## config.mk

```make
export PLATFORM = ihp-sg13g2
export DESIGN_NAME = rv_instr_encoder_loader
export DESIGN_NICKNAME = d
export VERILOG_FILES = /design/src/rtl/rv_instr_encoder_loader.sv
export SDC_FILE = /design/constraint.sdc
export NUM_CORES = 1
export LEC_CHECK = 0
export CORE_UTILIZATION = 45
export CTS_BUF_LIST = sg13g2_buf_8 sg13g2_buf_16
export DETAILED_ROUTE_END_ITERATION = 7
export DONT_BUFFER_PORTS = 1
export PLACE_DENSITY = 0.68
export REMOVE_ABC_BUFFERS = 1
export SLEW_MARGIN = 20
export SYNTH_ARGS = -nofsm -noshare
export SYNTH_HDL_FRONTEND = slang
export SYNTH_SLANG_ARGS = --single-unit
```

## constraint.sdc

```tcl
create_clock -name clk -period 3.16 [get_ports clk]
set_input_delay 0.632 -clock clk [delete_from_list [all_inputs] [get_ports clk]]
set_output_delay 0.632 -clock clk [all_outputs]
set_load 0.05 [all_outputs]
```

## src/rtl/rv_instr_encoder_loader.sv

```systemverilog
// Purpose: encodes decoded RV32I fields into instruction words and streams them into instruction memory.
// Latency: an entry accepted in cycle N presents its write (mem_we/addr/wdata) in cycle N+1.
// Backpressure: in_ready falls while a write is pending and mem_ready is low; the write is held until accepted.
module rv_instr_encoder_loader #(
    parameter int                ADDR_W    = 32,
    parameter logic [ADDR_W-1:0] BASE_ADDR = '0,
    parameter int                CNT_W     = 16
) (
    input  logic              clk,
    input  logic              reset,
    input  logic              start,
    input  logic [CNT_W-1:0]  num_words,
    input  logic              in_valid,
    output logic              in_ready,
    input  logic [3:0]        in_cls,
    input  logic [4:0]        in_rd,
    input  logic [4:0]        in_rs1,
    input  logic [4:0]        in_rs2,
    input  logic [2:0]        in_funct3,
    input  logic              in_funct7b5,
    input  logic [31:0]       in_imm,
    output logic              mem_we,
    output logic [ADDR_W-1:0] mem_addr,
    output logic [31:0]       mem_wdata,
    input  logic              mem_ready,
    output logic              busy,
    output logic              done,
    output logic              err,
    output logic [CNT_W-1:0]  err_cnt
);

    typedef enum logic [1:0] {IDLE, LOAD, DRAIN, DONE} state_t;

    state_t            state_q;
    logic [CNT_W-1:0]  nwords_q;
    logic [CNT_W-1:0]  acc_cnt_q;
    logic [CNT_W-1:0]  wr_cnt_q;
    logic              mem_we_q;
    logic [ADDR_W-1:0] mem_addr_q;
    logic [31:0]       mem_wdata_q;
    logic              done_q;
    logic              err_q;
    logic [CNT_W-1:0]  err_cnt_q;

    logic [31:0]       enc_word;
    logic              enc_ok;
    logic              fits12;
    logic              fits13;
    logic              fits21;
    logic              is_shift;
    logic              accept;
    logic              wr_done;
    logic [CNT_W-1:0]  acc_cnt_d;

    // Signed-range checks: every bit above the sign bit must equal the sign bit.
    assign fits12   = (&in_imm[31:11]) || (~|in_imm[31:11]);
    assign fits13   = (&in_imm[31:12]) || (~|in_imm[31:12]);
    assign fits21   = (&in_imm[31:20]) || (~|in_imm[31:20]);
    assign is_shift = (in_funct3 == 3'b001) || (in_funct3 == 3'b101);

    assign in_ready  = (state_q == LOAD) && (!mem_we_q || mem_ready);
    assign accept    = in_valid && in_ready;
    assign wr_done   = mem_we_q && mem_ready;
    assign acc_cnt_d = acc_cnt_q + CNT_W'(1);

    assign mem_we    = mem_we_q;
    assign mem_addr  = mem_addr_q;
    assign mem_wdata = mem_wdata_q;
    assign busy      = (state_q == LOAD) || (state_q == DRAIN);
    assign done      = done_q;
    assign err       = err_q;
    assign err_cnt   = err_cnt_q;

    // Assemble the instruction word for the presented class and decide whether it is legal.
    always_comb begin
        enc_word = '0;
        enc_ok   = 1'b0;
        case (in_cls)
            4'd0: begin
                enc_word = {in_imm[11:0], in_rs1, in_funct3, in_rd, 7'h03};
                enc_ok   = fits12;
            end
            4'd1: begin
                enc_word = {in_imm[11:5], in_rs2, in_rs1, in_funct3, in_imm[4:0], 7'h23};
                enc_ok   = fits12;
            end
            4'd2: begin
                enc_word = {1'b0, in_funct7b5, 5'b0, in_rs2, in_rs1, in_funct3, in_rd, 7'h33};
                enc_ok   = 1'b1;
            end
            4'd3: begin
                enc_word = {in_imm[12], in_imm[10:5], in_rs2, in_rs1, in_funct3,
                            in_imm[4:1], in_imm[11], 7'h63};
                enc_ok   = fits13 && !in_imm[0];
            end
            4'd4: begin
                if (is_shift) begin
                    enc_word = {1'b0, in_funct7b5, 5'b0, in_imm[4:0], in_rs1, in_funct3, in_rd, 7'h13};
                    enc_ok   = ~|in_imm[31:5];
                end else begin
                    enc_word = {in_imm[11:0], in_rs1, in_funct3, in_rd, 7'h13};
                    enc_ok   = fits12;
                end
            end
            4'd5: begin
                enc_word = {in_imm[20], in_imm[10:1], in_imm[11], in_imm[19:12], in_rd, 7'h6F};
                enc_ok   = fits21 && !in_imm[0];
            end
            4'd6: begin
                enc_word = {in_imm[11:0], in_rs1, 3'b000, in_rd, 7'h67};
                enc_ok   = fits12;
            end
            4'd7: begin
                enc_word = {in_imm[31:12], in_rd, 7'h37};
                enc_ok   = ~|in_imm[11:0];
            end
            4'd8: begin
                enc_word = {in_imm[31:12], in_rd, 7'h17};
                enc_ok   = ~|in_imm[11:0];
            end
            default: begin
                enc_word = '0;
                enc_ok   = 1'b0;
            end
        endcase
    end

    // Session FSM together with the registered write port and error bookkeeping.
    always_ff @(posedge clk or posedge reset) begin
        if (reset) begin
            state_q     <= IDLE;
            nwords_q    <= '0;
            acc_cnt_q   <= '0;
            wr_cnt_q    <= '0;
            mem_we_q    <= 1'b0;
            mem_addr_q  <= BASE_ADDR;
            mem_wdata_q <= '0;
            done_q      <= 1'b0;
            err_q       <= 1'b0;
            err_cnt_q   <= '0;
        end else begin
            done_q <= 1'b0;
            // A completed write frees the port; a new accept below may refill it in the same cycle.
            if (wr_done) begin
                mem_we_q <= 1'b0;
            end
            case (state_q)
                IDLE: begin
                    if (start) begin
                        err_q     <= 1'b0;
                        err_cnt_q <= '0;
                        acc_cnt_q <= '0;
                        wr_cnt_q  <= '0;
                        nwords_q  <= num_words;
                        state_q   <= (num_words == '0) ? DONE : LOAD;
                    end
                end
                LOAD: begin
                    if (accept) begin
                        acc_cnt_q <= acc_cnt_d;
                        if (enc_ok) begin
                            mem_we_q    <= 1'b1;
                            mem_addr_q  <= BASE_ADDR + (ADDR_W'(wr_cnt_q) << 2);
                            mem_wdata_q <= enc_word;
                            wr_cnt_q    <= wr_cnt_q + CNT_W'(1);
                        end else begin
                            err_q <= 1'b1;
                            if (err_cnt_q != '1) begin
                                err_cnt_q <= err_cnt_q + CNT_W'(1);
                            end
                        end
                        if (acc_cnt_d == nwords_q) begin
                            state_q <= DRAIN;
                        end
                    end
                end
                DRAIN: begin
                    if (!mem_we_q || wr_done) begin
                        state_q <= DONE;
                    end
                end
                DONE: begin
                    done_q  <= 1'b1;
                    state_q <= IDLE;
                end
                default: state_q <= IDLE;
            endcase
        end
    end

endmodule
```

==> results of run 1 <==
## state kept, by name (all words and copies together) (netlist names)
signal / cells
done: 1
state_q: 2
mem_addr: 16
mem_we: 1
acc_cnt_q: 16
wr_cnt_q: 16
mem_wdata: 31
nwords_q: 16
err: 1
err_cnt: 16
## layer usage
metal | up-vias | global-route usage (%)
Metal4 | 2 | 0.0890
Metal2 | 2744 | 22.0
Metal1 | 2848 | -
Metal3 | 222 | 14.0
Metal5 | - | 0
## synth_stat cells, types with 5 or more instances
cell type / number
o21ai_1: 70
and2_1: 11
or4_1: 7
mux2_1: 46
nand3b_1: 6
a221oi_1: 7
nand2_1: 38
dfrbpq_1: 116
and4_1: 7
buf_1: 47
or2_1: 5
and3_1: 5
or3_1: 11
a21oi_1: 58
nand4_1: 25
a22oi_1: 41
nor4_1: 16
xnor2_1: 11
inv_1: 35
buf_2: 14
nor2_1: 69
buf_4: 11
buf_8: 6
nand3_1: 25
nand2b_1: 15
nor2b_1: 20
nor3_1: 11
a21o_1: 9
## stage by stage
step / total power [W] / util (%) / cells / setup TNS (ps)
2_1_floorplan: 0.00346 / - / 691 / -8800
5_1_grt: 0.00600 / 50.5 / 811 / 0
4_1_cts: 0.00580 / 50.5 / 811 / 0
3_5_place_dp: 0.00368 / 44.6 / 750 / 0
3_3_place_gp: 0.00365 / 44.6 / 750 / 0
6_report: 0.00578 / 50.5 / 811 / 0
## cell families (layout without fill, tap and decap cells)
logic type	Yosys count	after routing	share of synthesized area, %
AO/OA/AOI/OAI	187	187	15.2
multiplexers	46	46	6.85
XOR/XNOR	14	14	1.67
buffers and inverters	114	155	8.25
other	1	16	0.0596
AND/OR/NAND/NOR	277	277	21.3
flip-flops	116	116	46.7
## layout make-up
| type | instances | area [um2] |
|---|---|---|
| fill | 1498 | 13200 |
| sequential | 116 | 5680 |
| multi-input combinational | 524 | 5480 |
| clock buffer | 49 | 1500 |
| timing repair buffer | 59 | 428 |
| inverter | 35 | 191 |
| tie | 16 | 116 |
| clock inverter | 12 | 65.3 |
## power by group through the flow
stage | combinational [W] | sequential [W] | clock, W
after global placement | 0.000628 | 0.00302 | 0
after detailed placement | 0.000656 | 0.00302 | 0
after global routing | 0.000742 | 0.00304 | 0.00221
after CTS | 0.000661 | 0.00301 | 0.00213
after floorplan | 0.000500 | 0.00296 | 0
final | 0.000666 | 0.00300 | 0.00211
## final timing paths
check	from	end	slack [ps]	cells past startpoint
setup / recovery	in_funct3[0]	mem_wdata[26]	980	9
hold / removal	acc_cnt_q[15]	acc_cnt_q[15]	310	1
setup reg to reg	err_cnt[2]	err_cnt[5]	1160	8
hold reg to reg	acc_cnt_q[15]	acc_cnt_q[15]	310	1
max in group asynchronous	reset	err_cnt[9]	1810	5
min in group asynchronous	reset	state_q[1]	690	2
==> results by group, run 1 <==
STA
  – Final Hold Fails: 0
  – Max Clk Rate: 459 MHz
  – Final setup fails: 0
  – Rel. slew slack: 76.5%
  – Max-fanout violation count: 1
  – Max-slew violation count: 0
  – Setup Skew: 19.5 ps
  – Min Clock Period, post-route: 2180 ps
  – RSZ-0062 raised after global routing: no
  – Final period util: 69.0%
  – Worst-margin pin slew: 589 ps
  – Slack of the critical path: 981 ps
  – Hold WS: 311 ps

Synthesis
  – Area fraction of the dominant cell type after synthesis: 46.7%
  – Unique cell type count in the Yosys netlist: 36
  – Cells after synthesis: 755
  – Sequential area share after synthesis: 46.7%
  – Cell taking the most area after synthesis: dfrbpq_1
  – Post-Syn Area: 12,200 um2
  – Top cells by area, synth: dfrbpq_1 (47%), mux2_1 (6.9%), o21ai_1 (5.2%)
  – Yosys reg bits: 116
  – Average cell area after synthesis: 16.1 um2
  – Main synth FF type: dfrbpq_1
  – Syn. warnings: 1

CTS
  – Skew-Pair Late Insertion Delay: 380 ps
  – Root Driver: buf_8
  – Post-CTS sizing: 0
  – Clk slew on worst S/H paths: 20 ps
  – # hold bufs at CTS: 0
  – Clock H-tree levels: 5
  – Setup bufs post-CTS: 0
  – TritonCTS clock tree: built
  – Sinks on Clock Net: 116
  – Clock Path Buffers: 3
  – Num CTS Buffers: 49

Global route
  – Grt total ovfl: 0
  – First-pass GRT wire length: 40,300 um
  – Largest net degree at the start of global routing: 25
  – Initial antenna violation count: 0
  – Vias in the first global route: 5,639
  – Overall Global Routing Usage: 8.82%

Drt
  – Via count: 5,816
  – First-pass iteration count of the detailed router: 5
  – Wl on Metal2: 13,400 um
  – Vias/cell: 7.17
  – Metal4 Routed Length: 1150 um
  – Remaining antenna violation count: 0
  – Routed wl Metal3: 11,700 um
  – Drt wl/cell: 32.4 um
  – DRC: 0
  – Initial DRC Count: 273
  – Total Wirelength: 26,300 um
  – Highest Signal Layer: Metal5

Power
  – Leakage: 911 nW
  – Peak VDD IR: 2830 uV
  – Int Power: 0.00425 W
  – Clock power share: 36.6%
  – Combinational Power Share: 11.5%
  – P per Cell Area: 429 nW/um2
  – P_sw: 0.00153 W
  – Switching share of power: 26.4%
  – Reg power frac: 51.9%

Die
  – Die area: 39,800 um2
  – I/O Pins: 161
  – Die width: 200 um
  – Tap Cells: 0
  – Starting density of the core: 45.6%
  – Chip Height: 200 um
  – Rows: 43
  – Core area: 26,700 um2

Job
  – Max_cap viols: 0

Final layout
  – Layout cell share with drive strength beyond 1: 7.03%
  – Most common cell after layout, fill and taps aside: dfrbpq_1
  – Design Area, Final: 13,500 um2
  – Area grow syn2layout: 10.6%
  – NumNets Final: 877
  – Most frequent cells in the layout: dfrbpq_1 (116), o21ai_1 (70), nor2_1 (69)
  – Ant diodes: 0

Worst setup path
  – CP endpoint kind: flop
  – Family with the most delay on the worst path: compound AO/OA/AOI/OAI gates
  – Crit Path Category: in2reg
  – Crit-path cells: nor2b_1 -> a21o_1 -> nor4_1 -> a221oi_1 -> a21oi_1 -> buf_1 -> buf_1 -> nor2_1 -> a21oi_1
  – CP Launch Type: primary input
  – Critical path peak fanout: 8
  – Worst stage delay on the critical path: 440 ps
  – Worst EP required: 3390 ps
  – Buf/Inv on CP: 2
  – Data arrival, critical path: 2410 ps
  – Critical-path top delay cell: a21oi_1

Outcome
  – Status: complete, but fails checks
  – Failing checks: fanout limit

Place
  – DP HPWL: 20,300 um
  – Post-DP Area: 11,900 um2
  – GPL Wtd Cong: 0.671
  – Port Buffers: 0
  – Pre-CTS setup slack: 585 ps

Hold path
  – HP Class: reg2reg
(Power assumes the default switching activity.)
==> inputs of run 2 (changes only) <==
clock period = 2.2 ns   (was 3.16 ns; I/O delays follow)
==> results by group, run 2 (same netlist as run 1, synthesis figures left out) <==
Outcome
  – Status: complete, but fails checks
  – Failing checks: fanout limit

STA
  – Setup Skew: 12.9 ps
  – RSZ-0062 raised after global routing: no
  – Max Clk Rate: 527 MHz
  – Hold WS: 182 ps
  – Final period util: 86.3%
  – Max-fanout violation count: 1
  – Final Hold Fails: 0
  – Rel. slew slack: 81.9%
  – Min Clock Period, post-route: 1900 ps
  – Final setup fails: 0
  – Worst-margin pin slew: 453 ps
  – Max-slew violation count: 0

Job
  – Max_cap viols: 0

Hold path
  – Hold endpoint: nwords_q[8]
  – HP Class: in2reg
  – Hold_sp: num_words[8]
  – Hold Path Depth: 2

Drt
  – Drt wl/cell: 32.7 um
  – Metal4 Routed Length: 1070 um
  – Routed wl Metal3: 11,700 um
  – DRC: 0
  – Initial DRC Count: 296
  – Remaining antenna violation count: 0
  – Via count: 5,847
  – Vias/cell: 7.07
  – First-pass iteration count of the detailed router: 4
  – Wl on Metal2: 14,300 um
  – Total Wirelength: 27,100 um

CTS
  – Clock Path Buffers: 3
  – Setup bufs post-CTS: 0
  – Root Driver: buf_8
  – TritonCTS clock tree: built
  – Sinks on Clock Net: 116
  – Clock H-tree levels: 5
  – Skew-Pair Late Insertion Delay: 370 ps
  – # hold bufs at CTS: 0
  – Num CTS Buffers: 49
  – Post-CTS sizing: 0
  – Clk slew on worst S/H paths: 20 ps

Global route
  – Largest net degree at the start of global routing: 25
  – Vias in the first global route: 5,900
  – Initial antenna violation count: 0
  – First-pass GRT wire length: 41,800 um
  – Grt total ovfl: 0
  – Overall Global Routing Usage: 9.08%

Die
  – Die width: 200 um
  – I/O Pins: 161
  – Chip Height: 200 um
  – Starting density of the core: 45.6%
  – Tap Cells: 0
  – Core area: 26,700 um2
  – Die area: 39,800 um2
  – Rows: 43

Power
  – Total power: 0.00836 W
  – Leakage: 907 nW
  – P per Cell Area: 612 nW/um2
  – Peak VDD IR: 7520 uV

Final layout
  – Area grow syn2layout: 12.0%
  – Max reg flops: 31
  – Ant diodes: 0
  – Most common cell after layout, fill and taps aside: dfrbpq_1
  – Layout cell share with drive strength beyond 1: 8.46%
  – NumNets Final: 893
  – Most frequent cells in the layout: dfrbpq_1 (116), o21ai_1 (70), nor2_1 (69)

Worst setup path
  – R2R Setup Slk: 300 ps
  – R2R depth: 8
  – Worst EP required: 2450 ps
  – FF-to-FF End: state_q[0]
  – Data arrival, critical path: 2140 ps
  – CP Launch Type: flop
  – Crit Path Category: reg2reg
  – Critical path peak fanout: 7
  – CP endpoint kind: flop
  – Worst r2r src: acc_cnt_q[5]
  – Worst Setup SP: acc_cnt_q[5]

Place
  – Port Buffers: 0
  – DP HPWL: 20,900 um
  – GPL Wtd Cong: 0.658
==> run 2: metrics by stage <==
step	setup WS [ps]	cell area (um2)	cells	utilization, %	setup TNS (ps)
detailed placement	165	12100	766	45.3	0
global route	152	13600	827	51.1	0
floorplan	-992	11500	691	-	-97080
finish	301	13600	827	51.1	0
CTS	308	13600	827	51.1	0
global placement	258	12100	766	45.3	0
==> run 2: area by class of cell <==
class                           instances  area [um2]
Timing Repair Buffer                   75         602
Multi-Input combinational cell        524        5480
Clock buffer                           49        1500
Clock inverter                         12        65.3
Fill cell                            1470       13000
Inverter                               35         191
Tie cell                               16         116
Sequential cell                       116        5680
==> run 2: layer usage <==
layer | vias up | track usage [%] | part of all wire (%)
Metal5 | - | 0 | 0
Metal4 | 0 | 0.100 | 4.0
Metal3 | 226 | 14.0 | 43
Metal2 | 2740 | 23.1 | 53
Metal1 | 2881 | - | -
==> run 2: critical path, cell delays in order, from the launching register on <==
cell and delay [ps]:
dfrbpq_1 250, nand4_1 280, buf_1 210, nor4_2 290, xnor2_1 150, a21o_1 130, a21o_1 100, nand4_1 190
a21o_1 170
==> run 2: worst max path at each step <==
stage / end
2_1_floorplan: mem_addr[10]
3_3_place_gp: mem_addr[13]
3_5_place_dp: mem_wdata[8]
4_1_cts: state_q[0]
5_1_grt: state_q[0]
6_report: state_q[0]
==> run 2: where the power goes <==
group          switching [W]  total (W)  internal, W
clock               0.000870    0.00304      0.00217
combinational       0.000684    0.00112     0.000440
sequential          0.000667    0.00419      0.00353
==> inputs of run 3 (changes only) <==
PLACE_DENSITY = not set   (was 0.68)
PLACE_DENSITY_LB_ADDON = 0.2   (was not set)
SKIP_CTS_REPAIR_TIMING = 1   (was not set)
==> results by group, run 3 (same netlist as run 1, synthesis figures left out) <==
Place
  – Pre-CTS setup slack: 145 ps
  – Port Buffers: 0
  – DP HPWL: 20,400 um
  – GPL Wtd Cong: 0.651

Worst setup path
  – Crit Path Category: reg2reg
  – Worst EP required: 2450 ps
  – CP endpoint kind: flop
  – CP Launch Type: flop
  – Family with the most delay on the worst path: simple AND/OR/NAND/NOR gates
  – Critical-path top delay cell: nand3_1
  – Buf/Inv on CP: 1
  – Worst stage delay on the critical path: 250 ps
  – Data arrival, critical path: 2100 ps
  – Crit-path cells: nor2b_2 -> nand3_1 -> a21oi_2 -> and4_1 -> buf_1 -> nand4_1 -> or3_1 -> a21oi_1
  – Critical path peak fanout: 8

CTS
  – Sinks on Clock Net: 116
  – Clk slew on worst S/H paths: 20 ps
  – Root Driver: buf_8
  – Num CTS Buffers: 49
  – TritonCTS clock tree: built
  – Skew-Pair Late Insertion Delay: 380 ps
  – Clock Path Buffers: 3
  – Clock H-tree levels: 5

Global route
  – Largest net degree at the start of global routing: 25
  – First-pass GRT wire length: 40,600 um
  – Initial antenna violation count: 0
  – Overall Global Routing Usage: 8.86%
  – Grt total ovfl: 0
  – Vias in the first global route: 5,806

Die
  – I/O Pins: 161
  – Rows: 43
  – Die width: 200 um
  – Tap Cells: 0
  – Core area: 26,700 um2
  – Chip Height: 200 um
  – Die area: 39,800 um2
  – Starting density of the core: 45.6%

Drt
  – Total Wirelength: 26,300 um
  – Remaining antenna violation count: 0
  – DRC: 0
  – Drt wl/cell: 31.8 um
  – First-pass iteration count of the detailed router: 5
  – Vias/cell: 6.98
  – Initial DRC Count: 393
  – Via count: 5,772

STA
  – Rel. slew slack: 82.5%
  – Max Clk Rate: 541 MHz
  – Final Hold Fails: 0
  – Max-slew violation count: 0
  – Final setup fails: 0
  – Hold WS: 189 ps
  – Slack of the critical path: 351 ps
  – RSZ-0062 raised after global routing: no
  – Worst-margin pin slew: 439 ps
  – Max-fanout violation count: 1
  – Final period util: 84.0%
  – Min Clock Period, post-route: 1850 ps
  – Setup Skew: 18.0 ps

Power
  – Total power: 0.00833 W
  – Leakage: 901 nW
  – Peak VDD IR: 14,000 uV
  – P per Cell Area: 609 nW/um2

Final layout
  – Most common cell after layout, fill and taps aside: dfrbpq_1
  – Area of the multi-input gates: 5480 um2
  – Most frequent cells in the layout: dfrbpq_1 (116), o21ai_1 (70), nor2_1 (69)
  – Layout cell share with drive strength beyond 1: 8.71%
  – Max reg flops: 31
  – Seq. cell area: 5680 um2
  – Fillers: 1,481
  – Area grow syn2layout: 12.3%
  – Ant diodes: 0
  – NumNets Final: 893

Job
  – Max_cap viols: 0

Outcome
  – Failing checks: fanout limit
  – Status: complete, but fails checks

Hold path
  – HP Class: in2reg
[run 3: cell types whose count changed in the layout (fill, tap and decap cells not counted)]
| cell | change |
|---|---|
| buf_2 | -2 |
| buf_8 | +1 |
| buf_1 | -2 |
| buf_4 | +3 |
[run 3: final timing paths]
| kind | start | to | slack (ps) | cells after the start |
|---|---|---|---|---|
| hold / removal | num_words[9] | nwords_q[9] | 190 | 2 |
| hold reg to reg | acc_cnt_q[15] | acc_cnt_q[15] | 310 | 1 |
| setup / recovery | state_q[0] | wr_cnt_q[6] | 350 | 8 |
| min in group asynchronous | reset | wr_cnt_q[9] | 380 | 1 |
| setup reg to reg | state_q[0] | wr_cnt_q[6] | 350 | 8 |
| max in group asynchronous | reset | mem_addr[17] | 1230 | 4 |
[run 3: cell type report]
| type | instances | area share, % |
|---|---|---|
| clock inverters | 12 | 0.477 |
| inverters | 35 | 1.39 |
| clock buffers | 49 | 11.0 |
| repair buffers | 75 | 4.66 |
| multi-input cells | 524 | 40.1 |
| tie cells | 16 | 0.849 |
| flip-flops and latches | 116 | 41.5 |
[run 3: metrics by stage]
step,instances,utilization (%),TNS (ps),instance area (um2)
floorplan,691,-,-97080,11500
global placement,766,45.4,0,12100
detailed placement,766,45.4,0,12100
CTS,827,51.3,0,13700
global route,827,51.3,0,13700
finish,827,51.3,0,13700
[run 3: layer usage]
layer   wire length (um)  part of all wire (%)  global-route usage [%]  up-vias
Metal5                 0                     0                       0        -
Metal1                 -                     -                       -     2887
Metal4               594                   2.3                  0.0557        0
Metal2             13800                    52                    21.9     2768
Metal3             12000                    45                    14.2      117
[run 3: power by group]
group,switching (W),total (W),internal (W)
sequential,0.000650,0.00418,0.00353
combinational,0.000685,0.00113,0.000449
clock,0.000855,0.00302,0.00217
total,0.00219,0.00833,0.00614
